--- src/rtl/regfile_write_arbiter_if.sv ---
// ---------------------------------------------------------------------------
// regfile_write_arbiter_if
//   Bundles the two writeback requester handshakes (port 0 = ALU writeback,
//   port 1 = load writeback) that feed regfile_write_arbiter.
//
//   Handshake: a requester raises reqN_valid with reqN_addr/reqN_data stable;
//   the transfer happens on the rising clock edge where reqN_valid and
//   reqN_ready are both 1. reqN_ready may depend combinationally on
//   reqN_valid, and the requester must not drop or change a request that has
//   not been accepted.
//
//   Ports / modports:
//     master : requester side; drives valid/addr/data and samples ready
//     slave  : arbiter side; samples valid/addr/data and drives ready
// ---------------------------------------------------------------------------
interface regfile_write_arbiter_if #(
  parameter int DATA_W = 64,
  parameter int ADDR_W = 5
);
  logic              req0_valid;
  logic              req0_ready;
  logic [ADDR_W-1:0] req0_addr;
  logic [DATA_W-1:0] req0_data;
  logic              req1_valid;
  logic              req1_ready;
  logic [ADDR_W-1:0] req1_addr;
  logic [DATA_W-1:0] req1_data;

  modport master (
    output req0_valid, req0_addr, req0_data,
    output req1_valid, req1_addr, req1_data,
    input  req0_ready, req1_ready
  );

  modport slave (
    input  req0_valid, req0_addr, req0_data,
    input  req1_valid, req1_addr, req1_data,
    output req0_ready, req1_ready
  );
endinterface

--- src/rtl/regfile_write_arbiter.sv ---
// ---------------------------------------------------------------------------
// regfile_write_arbiter
//   Shares the single register-file write port between the ALU writeback
//   (port 0) and the load writeback (port 1). Requests are arbitrated
//   round-robin into a one-entry registered write stage; the stage drives a
//   one-hot write enable for the NREG register instances plus common data.
//   Register NREG-1 is hardwired zero: writes to it complete the handshake
//   but never raise a write enable.
//
//   Optional feature: define READ_BYPASS_EN to forward the pending stage
//   data onto rd_data when the read address matches. Without the macro,
//   rd_data is rd_data_reg unchanged.
//
//   Ports:
//     clk          clock, rising edge
//     reset        asynchronous active-low reset
//     req          requester handshakes (slave modport)
//     hold         register-file write port blocked; stage must not drain
//     wr_en        one-hot write enable (zero when idle / held / X31)
//     wr_data      write data to the register file
//     rd_addr      read address presented to the register file
//     rd_data_reg  raw read data from the register file
//     rd_data      read data after the optional bypass
//     busy         write stage holds a pending write (stage valid)
// ---------------------------------------------------------------------------
module regfile_write_arbiter #(
  parameter int DATA_W = 64,
  parameter int ADDR_W = 5,
  parameter int NREG   = 32
) (
  input  logic                 clk,
  input  logic                 reset,
  regfile_write_arbiter_if.slave req,
  input  logic                 hold,
  output logic [NREG-1:0]      wr_en,
  output logic [DATA_W-1:0]    wr_data,
  input  logic [ADDR_W-1:0]    rd_addr,
  input  logic [DATA_W-1:0]    rd_data_reg,
  output logic [DATA_W-1:0]    rd_data,
  output logic                 busy
);

  localparam logic [ADDR_W-1:0] ZERO_REG = ADDR_W'(NREG - 1);

  logic              stage_valid_q, stage_valid_d;
  logic [ADDR_W-1:0] stage_addr_q,  stage_addr_d;
  logic [DATA_W-1:0] stage_data_q,  stage_data_d;
  logic              last_grant_q,  last_grant_d;

  logic accept_ok;
  logic grant_vld;
  logic grant_sel;
  logic accept;

  // The stage can take a new entry if it is empty or draining this cycle.
  assign accept_ok = !stage_valid_q || !hold;

  // Round-robin: on a tie the requester that did not win last time wins.
  always_comb begin
    grant_vld = 1'b0;
    grant_sel = 1'b0;
    case ({req.req1_valid, req.req0_valid})
      2'b01:   begin grant_vld = 1'b1; grant_sel = 1'b0;          end
      2'b10:   begin grant_vld = 1'b1; grant_sel = 1'b1;          end
      2'b11:   begin grant_vld = 1'b1; grant_sel = ~last_grant_q; end
      default: begin grant_vld = 1'b0; grant_sel = 1'b0;          end
    endcase
  end

  assign accept = grant_vld && accept_ok;

  // Readies are forced low while reset is asserted so no handshake can be
  // seen by a requester during reset.
  assign req.req0_ready = accept && !grant_sel && reset;
  assign req.req1_ready = accept &&  grant_sel && reset;

  always_comb begin
    stage_valid_d = stage_valid_q;
    stage_addr_d  = stage_addr_q;
    stage_data_d  = stage_data_q;
    last_grant_d  = last_grant_q;
    if (stage_valid_q && !hold) begin
      stage_valid_d = 1'b0;
    end
    // An accept in the same cycle as a drain replaces the entry directly.
    if (accept) begin
      stage_valid_d = 1'b1;
      stage_addr_d  = grant_sel ? req.req1_addr : req.req0_addr;
      stage_data_d  = grant_sel ? req.req1_data : req.req0_data;
      last_grant_d  = grant_sel;
    end
  end

  always_ff @(posedge clk or negedge reset) begin
    if (!reset) begin
      stage_valid_q <= 1'b0;
      stage_addr_q  <= '0;
      stage_data_q  <= '0;
      last_grant_q  <= 1'b1;
    end else begin
      stage_valid_q <= stage_valid_d;
      stage_addr_q  <= stage_addr_d;
      stage_data_q  <= stage_data_d;
      last_grant_q  <= last_grant_d;
    end
  end

  always_comb begin
    wr_en = '0;
    if (stage_valid_q && !hold && (stage_addr_q != ZERO_REG)) begin
      wr_en = NREG'(1) << stage_addr_q;
    end
  end

  assign wr_data = stage_data_q;
  assign busy    = stage_valid_q;

`ifdef READ_BYPASS_EN
  // Forward the pending write so a read of its target sees the new value,
  // including while the write port is held.
  always_comb begin
    rd_data = rd_data_reg;
    if (stage_valid_q && (stage_addr_q == rd_addr) && (rd_addr != ZERO_REG)) begin
      rd_data = stage_data_q;
    end
  end
`else
  assign rd_data = rd_data_reg;
  // rd_addr only matters when the bypass is built in.
  logic unused_rd_addr;
  assign unused_rd_addr = ^rd_addr;
`endif

endmodule

--- src/flat_wrapper.sv ---
// flat-port wrapper written by rule: the top's interface ports become plain ports
module regfile_write_arbiter_flat 
#(
  parameter int DATA_W = 64,
  parameter int ADDR_W = 5,
  parameter int NREG   = 32
)
  (clk, reset, hold, wr_en, wr_data, rd_addr, rd_data_reg, rd_data, busy, req_req0_valid, req_req0_addr, req_req0_data, req_req1_valid, req_req1_addr, req_req1_data, req_req0_ready, req_req1_ready);
  regfile_write_arbiter_if #(.DATA_W(DATA_W), .ADDR_W(ADDR_W)) req_i ();
  input  logic clk;
  input  logic reset;
  input  logic hold;
  output logic [NREG-1:0] wr_en;
  output logic [DATA_W-1:0] wr_data;
  input  logic [ADDR_W-1:0] rd_addr;
  input  logic [DATA_W-1:0] rd_data_reg;
  output logic [DATA_W-1:0] rd_data;
  output logic busy;
  input wire logic [$bits(req_i.req0_valid)-1:0] req_req0_valid;
  input wire logic [$bits(req_i.req0_addr)-1:0] req_req0_addr;
  input wire logic [$bits(req_i.req0_data)-1:0] req_req0_data;
  input wire logic [$bits(req_i.req1_valid)-1:0] req_req1_valid;
  input wire logic [$bits(req_i.req1_addr)-1:0] req_req1_addr;
  input wire logic [$bits(req_i.req1_data)-1:0] req_req1_data;
  output wire logic [$bits(req_i.req0_ready)-1:0] req_req0_ready;
  output wire logic [$bits(req_i.req1_ready)-1:0] req_req1_ready;
  assign req_i.req0_valid = req_req0_valid;
  assign req_i.req0_addr = req_req0_addr;
  assign req_i.req0_data = req_req0_data;
  assign req_i.req1_valid = req_req1_valid;
  assign req_i.req1_addr = req_req1_addr;
  assign req_i.req1_data = req_req1_data;
  assign req_req0_ready = req_i.req0_ready;
  assign req_req1_ready = req_i.req1_ready;
  regfile_write_arbiter #(.DATA_W(DATA_W), .ADDR_W(ADDR_W), .NREG(NREG)) u_core (.clk(clk), .reset(reset), .req(req_i), .hold(hold), .wr_en(wr_en), .wr_data(wr_data), .rd_addr(rd_addr), .rd_data_reg(rd_data_reg), .rd_data(rd_data), .busy(busy));
endmodule
--- config.mk ---
export PLATFORM = asap7
export DESIGN_NAME = regfile_write_arbiter_flat
export DESIGN_NICKNAME = d
export VERILOG_FILES = /design/src/rtl/regfile_write_arbiter_if.sv /design/src/rtl/regfile_write_arbiter.sv /design/src/flat_wrapper.sv
export SDC_FILE = /design/constraint.sdc
export NUM_CORES = 1
export LEC_CHECK = 0
export BUFFER_PORTS_ARGS = -buffer_cell BUFx2_ASAP7_75t_R
export CAP_MARGIN = 20
export CORE_MARGIN = 3
export CORE_UTILIZATION = 40
export CORNER = BC
export CTS_BUF_LIST = BUFx4_ASAP7_75t_R
export CTS_CLUSTER_DIAMETER = 25
export DETAILED_ROUTE_END_ITERATION = 10
export GPL_TIMING_DRIVEN = 0
export PLACE_DENSITY = 0.8
export SYNTH_ARGS = -nofsm -noshare
export SYNTH_HDL_FRONTEND = slang
export SYNTH_SLANG_ARGS = --single-unit
--- constraint.sdc ---
# times in ps, capacitances in fF
create_clock -name clk -period 160 [get_ports clk]
set_clock_uncertainty 15 [all_clocks]
set_input_delay 8 -clock clk [delete_from_list [all_inputs] [get_ports clk]]
set_output_delay 8 -clock clk [all_outputs]
set_load 10 [all_outputs]
==> results of run 1 <==
## per-layer routing
metal  up-vias  global-route usage [%]
M2        5028                    17.1
M5           0                    8.03
M4         303                    8.53
M6           0                       0
M7           -                       0
M1        3341                       -
M3        1110                    19.8
## state kept, by name, indices dropped and copies added, names as in the netlist
signal / flops
u_core.wr_data: 64
u_core.stage_addr_q: 5
u_core.busy: 1
u_core.last_grant_q: 1
## final timing paths
| check | depth (start not counted) | endpoint | slack [ps] | start |
|---|---|---|---|---|
| min | 5 | u_core.wr_data[62] | -15 | req_req1_data[62] |
| max in group asynchronous | 7 | u_core.wr_data[18] | 32 | reset |
| min in group asynchronous | 7 | u_core.last_grant_q | 12 | reset |
| max reg2reg | 9 | u_core.wr_data[34] | -60 | u_core.busy |
| max | 5 | wr_en[30] | -71 | u_core.busy |
| min reg2reg | 1 | u_core.wr_data[61] | 24 | u_core.wr_data[61] |
## cell families (layout without fill, tap and decap cells)
group	Yosys count	after routing	synth area share (%)
buf+inv	176	1004	18.4
compound gates	144	144	27.1
simple gates	118	118	15.4
flops	71	71	39.0
other cells	2	72	0.127
## critical path, delay by kind of cell (launching register included)
| family | cells | cell delay, ps |
|---|---|---|
| simple gates | 3 | 85 |
| buf+inv | 2 | 25 |
| flops | 1 | 48 |
## final cells by class
cell class / count / share of cell area [%]
repair buffers: 814 / 44.9
multi-input cells: 262 / 22.3
flip-flops and latches: 71 / 18.4
plain buffers: 99 / 7.02
inverters: 75 / 2.39
tie cells: 72 / 2.15
well taps: 94 / 1.87
clock buffers: 11 / 0.768
clock inverters: 5 / 0.209
## through the flow
stage	std cells	cell area (um^2)
after global placement	979	99.5
after floorplan	581	74.6
after detailed placement	979	99.5
final	1503	146
after CTS	1238	125
after global routing	1503	146
## what timing repair did
item,in CTS,in global routing
endpoints found under the hold margin,141,71
gates cloned,10,3
gates resized for setup,169,40
hold buffers,208,252
pin swaps,17,5
endpoints found under the setup margin,103,134
setup buffers,26,11
## power breakdown
| group | leakage [nW] | internal [mW] | switching [mW] |
|---|---|---|---|
| clock network | 1.02 | 0.175 | 0.254 |
| registers | 8.62 | 0.734 | 0.100 |
| logic | 73.8 | 0.753 | 1.16 |
## placed cells by master, fill, tap and decap left out, types with 3 or more instances in the layout
cell type and count:
AOI21x1_ASAP7_75t_R 69, BUFx12f_ASAP7_75t_R 23, OR3x1_ASAP7_75t_R 5, AND3x2_ASAP7_75t_R 7, DFFASRHQNx1_ASAP7_75t_R 71, AND2x4_ASAP7_75t_R 3, AND4x2_ASAP7_75t_R 5, BUFx6f_ASAP7_75t_R 49
TIEHIx1_ASAP7_75t_R 71, NAND2x2_ASAP7_75t_R 3, BUFx4f_ASAP7_75t_R 5, INVx3_ASAP7_75t_R 4, AOI22x1_ASAP7_75t_R 69, NAND2x1_ASAP7_75t_R 70, BUFx2_ASAP7_75t_R 778, OAI21x1_ASAP7_75t_R 3
AND5x2_ASAP7_75t_R 9, BUFx3_ASAP7_75t_R 55, NOR2x2_ASAP7_75t_R 6, INVx1_ASAP7_75t_R 66, INVx2_ASAP7_75t_R 9, AND3x4_ASAP7_75t_R 6, BUFx4_ASAP7_75t_R 12
==> parameters.txt, run 1 <==
Parameter                              Value

Routing
  Count of vias placed by the detailed router ... just under 10000
  Routed vias/inst ... between 6 and 7
  Detailed router's first-iteration violation count ... roughly 140
  Total M3 wirelength after detailed routing ... around 2.1 mm
  DRC errors left ... 0
  Highest metal layer with signal wires ... M5
  Wire length on M2 ... around 1.1 mm
  Total M4 wirelength after detailed routing ... approximately 730 um
  Post-route antenna net violation count ... 0
  Detail-routed net length per standard cell ... approximately 3 um
  Detailed Route WL ... ~4.4 mm
  Number of search-and-repair iterations in the first detailed-routing pass ... 6

Cells and area
  Net count, final ... around 1600
  Fraction of final layout cells with drive strength greater than 1 ... between 60% and 70%
  Syn-to-layout area delta ... 112%
  Fillcell total ... slightly below 500
  Sequential cell area in the final layout ... between 20 and 30 um^2
  Diodes inserted ... 0
  Multi-input logic area ... between 30 and 40 um^2
  Finished Core Util ... between 80% and 90%

Min path
  Min-delay worst type ... input pin to register

Global routing
  Global route overflow ... 0
  Pin count of the biggest net entering global routing ... 71
  Number of global-route vias before repair ... between 7000 and 8000
  Aggregate global-route resource usage ... 10.7%
  Global-route wire length before repair ... 4.75 mm

STA
  Number of endpoints with negative hold slack in the final report ... between 40 and 50
  Slew Limit Fails ... 0
  Fmax ... about 4300 MHz
  Worst hold slack across all endpoints ... -14.8 ps
  Post-route setup TNS ... -5738 ps
  Unrepaired setup endpoints after global routing ... yes
  Final worst path period need ... ~230 ps
  Setup Viol. Count Final ... 107
  Max-slew headroom at the worst pin ... 61.5%
  Final cycle utilization of the critical path ... 144%
  Least-Margin Pin Slew ... around 120 ps
  Setup WS post-layout ... -70.8 ps

Synth
  Number of storage elements in the synthesis netlist ... roughly 70
  Proportion of synthesized flip-flops having asynchronous set or reset ... 100%
  Sequential share of the synthesized area ... ~40%
  Most frequently used cell type in the post-synthesis netlist ... BUFx2_ASAP7_75t_R
  Most frequent cells after synthesis ... BUFx2_ASAP7_75t_R, INVx1_ASAP7_75t_R, NAND2x1_ASAP7_75t_R
  Summed instance area of the synthesized netlist ... between 60 and 70 um^2
  Number of distinct library cells after synthesis ... 23
  Commonest register cell after synthesis ... DFFASRHQNx1_ASAP7_75t_R
  Leading cell types by total area after synthesis ... DFFASRHQNx1_ASAP7_75t_R, AOI22x1_ASAP7_75t_R, AOI21x1_ASAP7_75t_R, NAND2x1_ASAP7_75t_R, BUFx2_ASAP7_75t_R
  Synthesized netlist cell count ... roughly 500
  Total of warnings raised by yosys ... 1
  Synth Area per Inst ... 0.135 um^2
  Library cell with the largest summed area after synthesis ... DFFASRHQNx1_ASAP7_75t_R
  Post-synth top area share ... 39.0%

Pwr
  Worst IR Drop VDD ... 7310 uV
  Overall power after layout ... approximately 3.2 mW
  Static Leakage ... 83.5 nW
  Areal power density over the cells ... 21700 nW/um^2

Place
  GP Congestion ... about 0.57
  Estimated wirelength of the detail-placed design ... around 2.4 mm
  Count of input and output buffers ... around 300
  Worst setup slack after placement ... -57.6 ps

Job
  Max-Cap Viols ... 0

Worst setup path
  Critical Path Source Type ... register
  Endpoint arrival time on the critical path ... 208 ps
  Crit-path slowest cell ... DFFASRHQNx1_ASAP7_75t_R
  Cell Chain, Critical Path ... OR3x1 > OR3x1 > OR3x1 > INVx3 > BUFx6f
  Worst path most repeated cell ... OR3x1_ASAP7_75t_R
  Largest stage delay on the critical path ... roughly 48 ps
  Worst setup path category ... register to output pin
  Highest net fanout along the worst path ... 3
  Category of the worst setup path capture point ... output pin
  Required time reported for the critical path endpoint ... approximately 140 ps

Clocking
  CTS HTree Levels ... 3
  Clock Path Buffers ... 2
  Sinks on the clock net ... 71
  TritonCTS clock tree ... built
  Clock transition at path regs ... 18 ps
  Latest clock arrival within the worst-skew pair ... approximately 47 ps
  CTS Buf Count ... 9
  Clk root buf ... BUFx4_ASAP7_75t_R

Status
  Failing checks ... hold timing, setup timing
  Run status ... finished, violations left

Floorplanning
  Core ar. ... between 150 and 200 um^2
  Initial core utilization ... a little over two fifths
  Number of placement rows ... 47
  Full die area ... ~370 um^2
  Width of the die ... approximately 19 um
  Count of pins on the block boundary ... ~380
  Y dimension of the die ... around 19 um
Power figures use the tool's default switching activity.
==> inputs of run 2 (changes only) <==
--- a/config.mk
+++ b/config.mk
@@ -7,7 +7,7 @@
 export LEC_CHECK = 0
 export BUFFER_PORTS_ARGS = -buffer_cell BUFx2_ASAP7_75t_R
 export CAP_MARGIN = 20
-export CORE_MARGIN = 3
+export CORE_MARGIN = 1.5
 export CORE_UTILIZATION = 40
 export CORNER = BC
 export CTS_BUF_LIST = BUFx4_ASAP7_75t_R
==> run 2 against run 1 <==
Effect of this change:
- the run still ends with hold timing, setup timing unresolved
- global-route usage is 2.3 points higher
- sequential power hardly changed
- worst hold slack worse by 0.50 ps
- routed wire length is 15% lower
- final cell count is essentially flat
- clock power is 2% higher
- setup slack improved by 5.6 ps
- via count is 2.0% lower
- non-clock buffer count down 3
- critical path depth stayed put
- die area decreased by 29%
==> parameters.txt, run 2 (synthesized netlist as in run 1, its figures left out) <==
Parameter                              Value

Floorplanning
  Y dimension of the die ... 16.1 um (was 19.1 um)
  Core ar. ... 170 um^2 (was 166 um^2)
  Count of pins on the block boundary ... 375 (unchanged)
  Initial core utilization ... 40.6% (was 41.7%)
  Width of the die ... 16.1 um (was 19.1 um)
  Full die area ... 261 um^2 (was 366 um^2)
  Number of placement rows ... 48 (was 47)

Worst setup path
  Critical path's top delay family ... simple AND/OR/NAND/NOR gates (unchanged)
  Highest net fanout along the worst path ... 7 (was 3)
  Worst path most repeated cell ... AND4x2_ASAP7_75t_R (was OR3x1_ASAP7_75t_R)
  Largest stage delay on the critical path ... 48 ps (about the same)
  Buf+Inv Stages, Crit Path ... 3 (was 2)
  Worst setup path category ... register to output pin (unchanged)
  Crit-path slowest cell ... DFFASRHQNx1_ASAP7_75t_R (unchanged)
  Endpoint arrival time on the critical path ... 202 ps (was 208 ps)
  Cell Chain, Critical Path ... BUFx3 > INVx4 > AND4x2 > AND4x2 > BUFx6f (was OR3x1 > OR3x1 > OR3x1 > INVx3 > BUFx6f)
  Required time reported for the critical path endpoint ... 137 ps (about the same)
  Critical Path Source Type ... register (unchanged)
  Category of the worst setup path capture point ... output pin (unchanged)

Cells and area
  Sequential cell area in the final layout ... 26.9 um^2 (unchanged)
  Syn-to-layout area delta ... 113% (was 112%)
  Fillcell total ... 504 (was 487)
  Diodes inserted ... 0 (unchanged)
  Flip-flop count of the largest register, all copies and words added ... 64 (unchanged)
  Finished Core Util ... 86.5% (was 88.2%)
  Net count, final ... 1613 (was 1616)
  Leading cell type in the layout, fill and taps excluded ... BUFx2_ASAP7_75t_R (unchanged)
  Top library cells by usage in the layout, fill and taps aside ... BUFx2_ASAP7_75t_R, NAND2x1_ASAP7_75t_R, DFFASRHQNx1_ASAP7_75t_R, TIEHIx1_ASAP7_75t_R (was BUFx2_ASAP7_75t_R, DFFASRHQNx1_ASAP7_75t_R, TIEHIx1_ASAP7_75t_R, NAND2x1_ASAP7_75t_R)
  Multi-input logic area ... 32.4 um^2 (was 32.6 um^2)
  Fraction of final layout cells with drive strength greater than 1 ... 69.3% (was 69.6%)

Routing
  Routed vias/inst ... 6.38 (was 6.51)
  Post-route antenna net violation count ... 0 (unchanged)
  DRC errors left ... 0 (unchanged)
  Detailed router's first-iteration violation count ... 139 (was 135)
  Detail-routed net length per standard cell ... 2.50 um (was 2.94 um)
  Total M4 wirelength after detailed routing ... 537 um (was 725 um)
  Detailed Route WL ... 3.75 mm (was 4.41 mm)
  Count of vias placed by the detailed router ... 9584 (was 9782)
  Total M3 wirelength after detailed routing ... 1.92 mm (was 2.08 mm)
  Number of search-and-repair iterations in the first detailed-routing pass ... 4 (was 6)
  Wire length on M2 ... 984 um (was 1.10 mm)

Clocking
  Clock transition at path regs ... 18 ps (about the same)
  Latest clock arrival within the worst-skew pair ... 46 ps (was 47 ps)
  Sinks on the clock net ... 71 (unchanged)
  CTS HTree Levels ... 3 (unchanged)
  Clk root buf ... BUFx4_ASAP7_75t_R (unchanged)
  CTS Buf Count ... 9 (unchanged)
  Clock Path Buffers ... 2 (unchanged)
  TritonCTS clock tree ... built (unchanged)

Min path
  Min-delay worst type ... input pin to register (unchanged)

STA
  Final worst path period need ... 225 ps (was 231 ps)
  Slew Limit Fails ... 0 (unchanged)
  Setup Viol. Count Final ... 106 (was 107)
  Number of endpoints with negative hold slack in the final report ... 47 (was 43)
  Setup WS post-layout ... -65.2 ps (was -70.8 ps)
  Unrepaired setup endpoints after global routing ... yes (unchanged)
  Max-slew headroom at the worst pin ... 59.3% (was 61.5%)
  Fmax ... 4440 MHz (was 4330 MHz)
  Worst hold slack across all endpoints ... -15.3 ps (was -14.8 ps)
  Post-route setup TNS ... -3683 ps (was -5738 ps)
  Final cycle utilization of the critical path ... 141% (was 144%)
  Least-Margin Pin Slew ... 130 ps (was 123 ps)

Status
  Run status ... finished, violations left (unchanged)
  Failing checks ... hold timing, setup timing (unchanged)

Pwr
  Share of power burned in combinational logic ... 60.1% (was 60.2%)
  Net switching component of the power ... 1.49 mW (was 1.51 mW)
  Static Leakage ... 84.3 nW (was 83.5 nW)
  Worst IR Drop VDD ... 8240 uV (was 7310 uV)
  Areal power density over the cells ... 21600 nW/um^2 (was 21700 nW/um^2)
  Design internal power ... 1.69 mW (was 1.66 mW)
  Power share of the sequential group ... 26.2% (was 26.3%)
  Switching power share of the total ... 47.0% (was 47.7%)
  Clock group share of total power ... 13.7% (was 13.5%)

Global routing
  Number of global-route vias before repair ... 7754 (was 7601)
  Global route overflow ... 0 (unchanged)
  Pin count of the biggest net entering global routing ... 37 (was 71)
  Global-route wire length before repair ... 4.30 mm (was 4.75 mm)
  Aggregate global-route resource usage ... 13.0% (was 10.7%)

Place
  GP Congestion ... 0.568 (was 0.566)
  Estimated wirelength of the detail-placed design ... 1.82 mm (was 2.37 mm)
  Count of input and output buffers ... 304 (unchanged)

Job
  Max-Cap Viols ... 0 (unchanged)
## run 2: path summary, 6_finish.rpt
check / startpoint / to / slack [ps] / depth (start not counted)
max: u_core.busy / wr_en[3] / -65 / 5
min: req_req1_data[14] / u_core.wr_data[14] / -15 / 5
max reg2reg: u_core.busy / u_core.wr_data[47] / -37 / 8
min reg2reg: u_core.wr_data[54] / u_core.wr_data[54] / 23 / 1
max in group asynchronous: reset / u_core.wr_data[23] / 64 / 6
min in group asynchronous: reset / u_core.busy / 10 / 6
## run 2: per-stage QoR
stage               total power [mW]  cell area [um^2]  setup slack, ps  std cells
floorplan                       1.90              74.6            -12.8        581
global placement                2.24              99.6            -56.9        981
detailed placement              2.24              99.9            -42.0        982
CTS                             2.94               128            -61.9       1244
global route                    3.24               147            -70.4       1502
finish                          3.18               147            -65.2       1502
## run 2: routing by layer
metal	vias up	track usage, %	share of wire (%)
M7	-	0	0
M4	284	5.90	14
M6	0	0	0
M3	1063	27.1	51
M5	0	6.12	8.3
M1	3335	-	-
M2	4902	24.6	26
## run 2: timing repair
item	4_1_cts	5_1_grt
setup buffers	25	16
endpoints found under the hold margin	106	71
endpoints found under the setup margin	103	125
hold buffers	209	251
gates cloned	14	3
pin swaps	19	12
gates resized for setup	193	48
## run 2: final cells by class
| class | count | area share [%] |
|---|---|---|
| multi-input cells | 262 | 22.1 |
| tie cells | 72 | 2.14 |
| clock buffers | 12 | 0.833 |
| plain buffers | 93 | 6.56 |
| well taps | 96 | 1.90 |
| inverters | 75 | 2.39 |
| flip-flops and latches | 71 | 18.3 |
| clock inverters | 4 | 0.178 |
| repair buffers | 817 | 45.6 |
## run 2: power groups by stage
stage	clock network (mW)	registers [mW]	logic [mW]
after floorplan	0	0.833	1.06
after global placement	0	0.844	1.39
after global routing	0.453	0.835	1.95
after detailed placement	0	0.843	1.40
final	0.437	0.831	1.91
after CTS	0.435	0.823	1.68
## run 2: worst register-to-register path, delay by kind of cell, from the launching register on
kind	cells	stage delay, ps
buffers and inverters	5	83
DFF	1	48
AOI/OAI and AO/OA	3	37
==> inputs of run 3 (changes only) <==
--- a/config.mk
+++ b/config.mk
@@ -5,6 +5,7 @@
 export SDC_FILE = /design/constraint.sdc
 export NUM_CORES = 1
 export LEC_CHECK = 0
+export ABC_AREA = 1
 export BUFFER_PORTS_ARGS = -buffer_cell BUFx2_ASAP7_75t_R
 export CAP_MARGIN = 20
 export CORE_MARGIN = 1.5
@@ -14,7 +15,7 @@
 export CTS_CLUSTER_DIAMETER = 25
 export DETAILED_ROUTE_END_ITERATION = 10
 export GPL_TIMING_DRIVEN = 0
-export PLACE_DENSITY = 0.8
+export PLACE_DENSITY = 0.78
 export SYNTH_ARGS = -nofsm -noshare
 export SYNTH_HDL_FRONTEND = slang
 export SYNTH_SLANG_ARGS = --single-unit
==> run 3 against run 2 <==
Effect of this change:
- critical path type unchanged
- the run still ends with hold timing, setup timing unresolved
- maximum frequency increased by 3.4%
- highest routed layer is now M7
- critical path depth unchanged
- flip-flop and latch count is the same
- final cell count is 12% higher
==> parameters.txt, run 3 <==
Parameter                              Value

Status
  Run status ... finished, violations left (unchanged)
  Failing checks ... hold timing, setup timing (unchanged)

STA
  Least-Margin Pin Slew ... 52.6 ps (was 130 ps)
  Final cycle utilization of the critical path ... 136% (was 141%)
  Worst hold slack across all endpoints ... -0.0708 ps (was -15.3 ps)
  Final worst path period need ... 218 ps (was 225 ps)
  Fmax ... 4590 MHz (was 4440 MHz)
  Slew Limit Fails ... 0 (unchanged)
  Unrepaired setup endpoints after global routing ... yes (unchanged)
  Setup Viol. Count Final ... 106 (unchanged)
  Number of endpoints with negative hold slack in the final report ... 1 (was 47)
  Max-slew headroom at the worst pin ... 83.6% (was 59.3%)
  Setup WS post-layout ... -57.8 ps (was -65.2 ps)
  Post-route setup TNS ... -4469 ps (was -3683 ps)

Place
  Post-DP Area ... 110 um^2 (was 99.9 um^2)
  Estimated wirelength of the detail-placed design ... 2.01 mm (was 1.82 mm)
  GP Congestion ... 0.585 (was 0.568)
  Count of input and output buffers ... 304 (unchanged)

Clocking
  CTS HTree Levels ... 3 (unchanged)
  Clock transition at path regs ... 18 ps (about the same)
  Sinks on the clock net ... 71 (unchanged)
  Latest clock arrival within the worst-skew pair ... 47 ps (was 46 ps)
  Clk root buf ... BUFx4_ASAP7_75t_R (unchanged)
  CTS Buf Count ... 9 (unchanged)
  Clock Path Buffers ... 2 (unchanged)
  TritonCTS clock tree ... built (unchanged)

Synth
  Most frequently used cell type in the post-synthesis netlist ... OAI21x1_ASAP7_75t_R (was BUFx2_ASAP7_75t_R)
  Sequential share of the synthesized area ... 34.0% (was 39.0%)
  Post-synth top area share ... 34.0% (was 39.0%)
  Number of distinct library cells after synthesis ... 20 (was 23)
  Library cell with the largest summed area after synthesis ... DFFASRHQNx1_ASAP7_75t_R (unchanged)
  Synthesized netlist cell count ... 665 (was 511)
  Synth Area per Inst ... 0.119 um^2 (was 0.135 um^2)
  Summed instance area of the synthesized netlist ... 79.1 um^2 (was 69.1 um^2)
  Leading cell types by total area after synthesis ... DFFASRHQNx1_ASAP7_75t_R, OAI21x1_ASAP7_75t_R, BUFx2_ASAP7_75t_R, INVx1_ASAP7_75t_R, AND2x2_ASAP7_75t_R (was DFFASRHQNx1_ASAP7_75t_R, AOI22x1_ASAP7_75t_R, AOI21x1_ASAP7_75t_R, NAND2x1_ASAP7_75t_R, BUFx2_ASAP7_75t_R)
  Most frequent cells after synthesis ... OAI21x1_ASAP7_75t_R, INVx1_ASAP7_75t_R, BUFx2_ASAP7_75t_R (was BUFx2_ASAP7_75t_R, INVx1_ASAP7_75t_R, NAND2x1_ASAP7_75t_R)
  Number of storage elements in the synthesis netlist ... 71 (unchanged)
  Total of warnings raised by yosys ... 1 (unchanged)
  Proportion of synthesized flip-flops having asynchronous set or reset ... 100% (unchanged)
  Commonest register cell after synthesis ... DFFASRHQNx1_ASAP7_75t_R (unchanged)

Cells and area
  Syn-to-layout area delta ... 99.6% (was 113%)
  Leading cell type in the layout, fill and taps excluded ... BUFx2_ASAP7_75t_R (unchanged)
  Flip-flop count of the largest register, all copies and words added ... 64 (unchanged)
  Top library cells by usage in the layout, fill and taps aside ... BUFx2_ASAP7_75t_R, OAI21x1_ASAP7_75t_R, INVx1_ASAP7_75t_R, DFFASRHQNx1_ASAP7_75t_R, TIEHIx1_ASAP7_75t_R (was BUFx2_ASAP7_75t_R, NAND2x1_ASAP7_75t_R, DFFASRHQNx1_ASAP7_75t_R, TIEHIx1_ASAP7_75t_R)
  Net count, final ... 1796 (was 1613)
  Diodes inserted ... 0 (unchanged)
  Layout Cell Area excl Fill ... 158 um^2 (was 147 um^2)
  Fraction of final layout cells with drive strength greater than 1 ... 68.2% (was 69.3%)
  Finished Core Util ... 81.6% (was 86.5%)

Pwr
  Power share of the sequential group ... 22.9% (was 26.2%)
  Design internal power ... 1.74 mW (was 1.69 mW)
  Switching power share of the total ... 48.3% (was 47.0%)
  Static Leakage ... 89.8 nW (was 84.3 nW)
  Worst IR Drop VDD ... 7920 uV (was 8240 uV)
  Net switching component of the power ... 1.63 mW (was 1.49 mW)
  Areal power density over the cells ... 21400 nW/um^2 (was 21600 nW/um^2)
  Clock group share of total power ... 12.2% (was 13.7%)
  Share of power burned in combinational logic ... 64.8% (was 60.1%)
  Overall power after layout ... 3.37 mW (was 3.18 mW)

Global routing
  Pin count of the biggest net entering global routing ... 32 (was 37)
  Number of global-route vias before repair ... 8558 (was 7754)
  Global route overflow ... 0 (unchanged)
  Global-route wire length before repair ... 4.40 mm (was 4.30 mm)
  Aggregate global-route resource usage ... 12.2% (was 13.0%)

Floorplanning
  Core ar. ... 193 um^2 (was 170 um^2)
  Number of placement rows ... 51 (was 48)
  Initial core utilization ... 40.9% (was 40.6%)
  Count of pins on the block boundary ... 375 (unchanged)
  Width of the die ... 17.1 um (was 16.1 um)
  Y dimension of the die ... 17.1 um (was 16.1 um)
  Full die area ... 291 um^2 (was 261 um^2)

Routing
  Detail-routed net length per standard cell ... 2.28 um (was 2.50 um)
  Count of vias placed by the detailed router ... 10300 (was 9584)
  Detailed router's first-iteration violation count ... 154 (was 139)
  Post-route antenna net violation count ... 0 (unchanged)
  DRC errors left ... 0 (unchanged)
  Routed vias/inst ... 6.13 (was 6.38)
  Detailed Route WL ... 3.86 mm (was 3.75 mm)
  Number of search-and-repair iterations in the first detailed-routing pass ... 4 (unchanged)

Worst setup path
  Cell Chain, Critical Path ... BUFx3 > BUFx3 > OR4x1 > NOR2x1 > BUFx6f (was BUFx3 > INVx4 > AND4x2 > AND4x2 > BUFx6f)
  Required time reported for the critical path endpoint ... 137 ps (about the same)
  Crit-path slowest cell ... DFFASRHQNx1_ASAP7_75t_R (unchanged)
  Category of the worst setup path capture point ... output pin (unchanged)
  Largest stage delay on the critical path ... 41 ps (was 48 ps)
  Critical Path Source Type ... register (unchanged)
  Highest net fanout along the worst path ... 6 (was 7)
  Critical path's top delay family ... buffers and inverters (was simple AND/OR/NAND/NOR gates)
  Worst setup path category ... register to output pin (unchanged)
  Endpoint arrival time on the critical path ... 195 ps (was 202 ps)
  Buf+Inv Stages, Crit Path ... 3 (unchanged)
  Worst path most repeated cell ... BUFx3_ASAP7_75t_R (was AND4x2_ASAP7_75t_R)

Min path
  Min-delay worst type ... input pin to register (unchanged)

Job
  Max-Cap Viols ... 0 (unchanged)
## run 3: cell count changes in the layout (fill, tap and decap cells not counted), sizes merged, moves of 33 or more
cell,before,now
INV,79,148
AND2,3,69
AOI21,69,1
AOI22,69,0
NAND2,73,14
OAI21,3,209
BUF,922,955
## run 3: final timing paths
| path | startpoint | end | slack (ps) | cells past startpoint |
|---|---|---|---|---|
| worst min-delay path | req_req0_data[49] | u_core.wr_data[49] | -0.07 | 6 |
| worst max-delay path | u_core.stage_addr_q[1] | wr_en[27] | -58 | 5 |
| worst max register to register | u_core.busy | u_core.wr_data[11] | -47 | 9 |
| worst min register to register | u_core.wr_data[20] | u_core.wr_data[20] | 29 | 3 |
| max in group asynchronous | reset | u_core.last_grant_q | 79 | 7 |
| min in group asynchronous | reset | u_core.stage_addr_q[4] | 6 | 6 |
## run 3: final cells by class
| cell class | instances | area [um^2] |
|---|---|---|
| buffer | 106 | 10.5 |
| tie | 72 | 3.15 |
| tap | 102 | 2.97 |
| timing repair buffer | 838 | 67.5 |
| sequential | 71 | 26.9 |
| inverter | 145 | 6.65 |
| multi-input combinational | 341 | 38.8 |
| clock buffer | 11 | 1.12 |
| clock inverter | 3 | 0.175 |
| fill | 694 | 35.6 |
## run 3: layer usage
layer  wire length, um  share of wire (%)  GRT usage (%)  vias to the layer above
M1                   -                  -              -                     3738
M2                 965                 25           21.3                     5244
M3                2000                 52           26.0                     1020
M4                 480                 12           5.15                      342
M5                 410                 11           7.13                        2
M6                   0                  0              0                        2
M7                   3              0.078              0                        -
## run 3: worst reg2reg max path: cells and delay by family, from the launching register on
| kind | cells | stage delay (ps) |
|---|---|---|
| compound gates | 2 | 22 |
| buf+inv | 5 | 85 |
| simple gates | 2 | 22 |
| flops | 1 | 49 |
## run 3: repair_timing
action	CTS	global route
setup buffers	17	15
hold endpoints to repair	112	70
resized for setup	161	50
endpoints found under the setup margin	105	108
cloned	8	1
pin swaps	16	23
hold buffers	238	255
## run 3: power by group through the flow
stage / clock network [mW] / registers [mW] / logic (mW)
2_1_floorplan: 0 / 0.778 / 1.30
3_3_place_gp: 0 / 0.782 / 1.64
3_5_place_dp: 0 / 0.782 / 1.66
4_1_cts: 0.407 / 0.768 / 1.92
5_1_grt: 0.427 / 0.777 / 2.24
6_report: 0.412 / 0.773 / 2.18
## run 3: logic make-up (layout without fill, tap and decap cells)
family | after synthesis | in the layout | share of synthesized area [%]
other | 2 | 72 | 0.111
buffers and inverters | 251 | 1103 | 20.1
AO/OA/AOI/OAI | 211 | 211 | 31.1
flip-flops | 71 | 71 | 34.0
AND/OR/NAND/NOR | 130 | 130 | 14.6
## run 3: metrics by stage
step / instances / worst slack (ps)
floorplan: 735 / -17.3
global placement: 1141 / -57.2
detailed placement: 1143 / -38.6
CTS: 1420 / -57.0
global route: 1689 / -65.1
finish: 1689 / -57.8
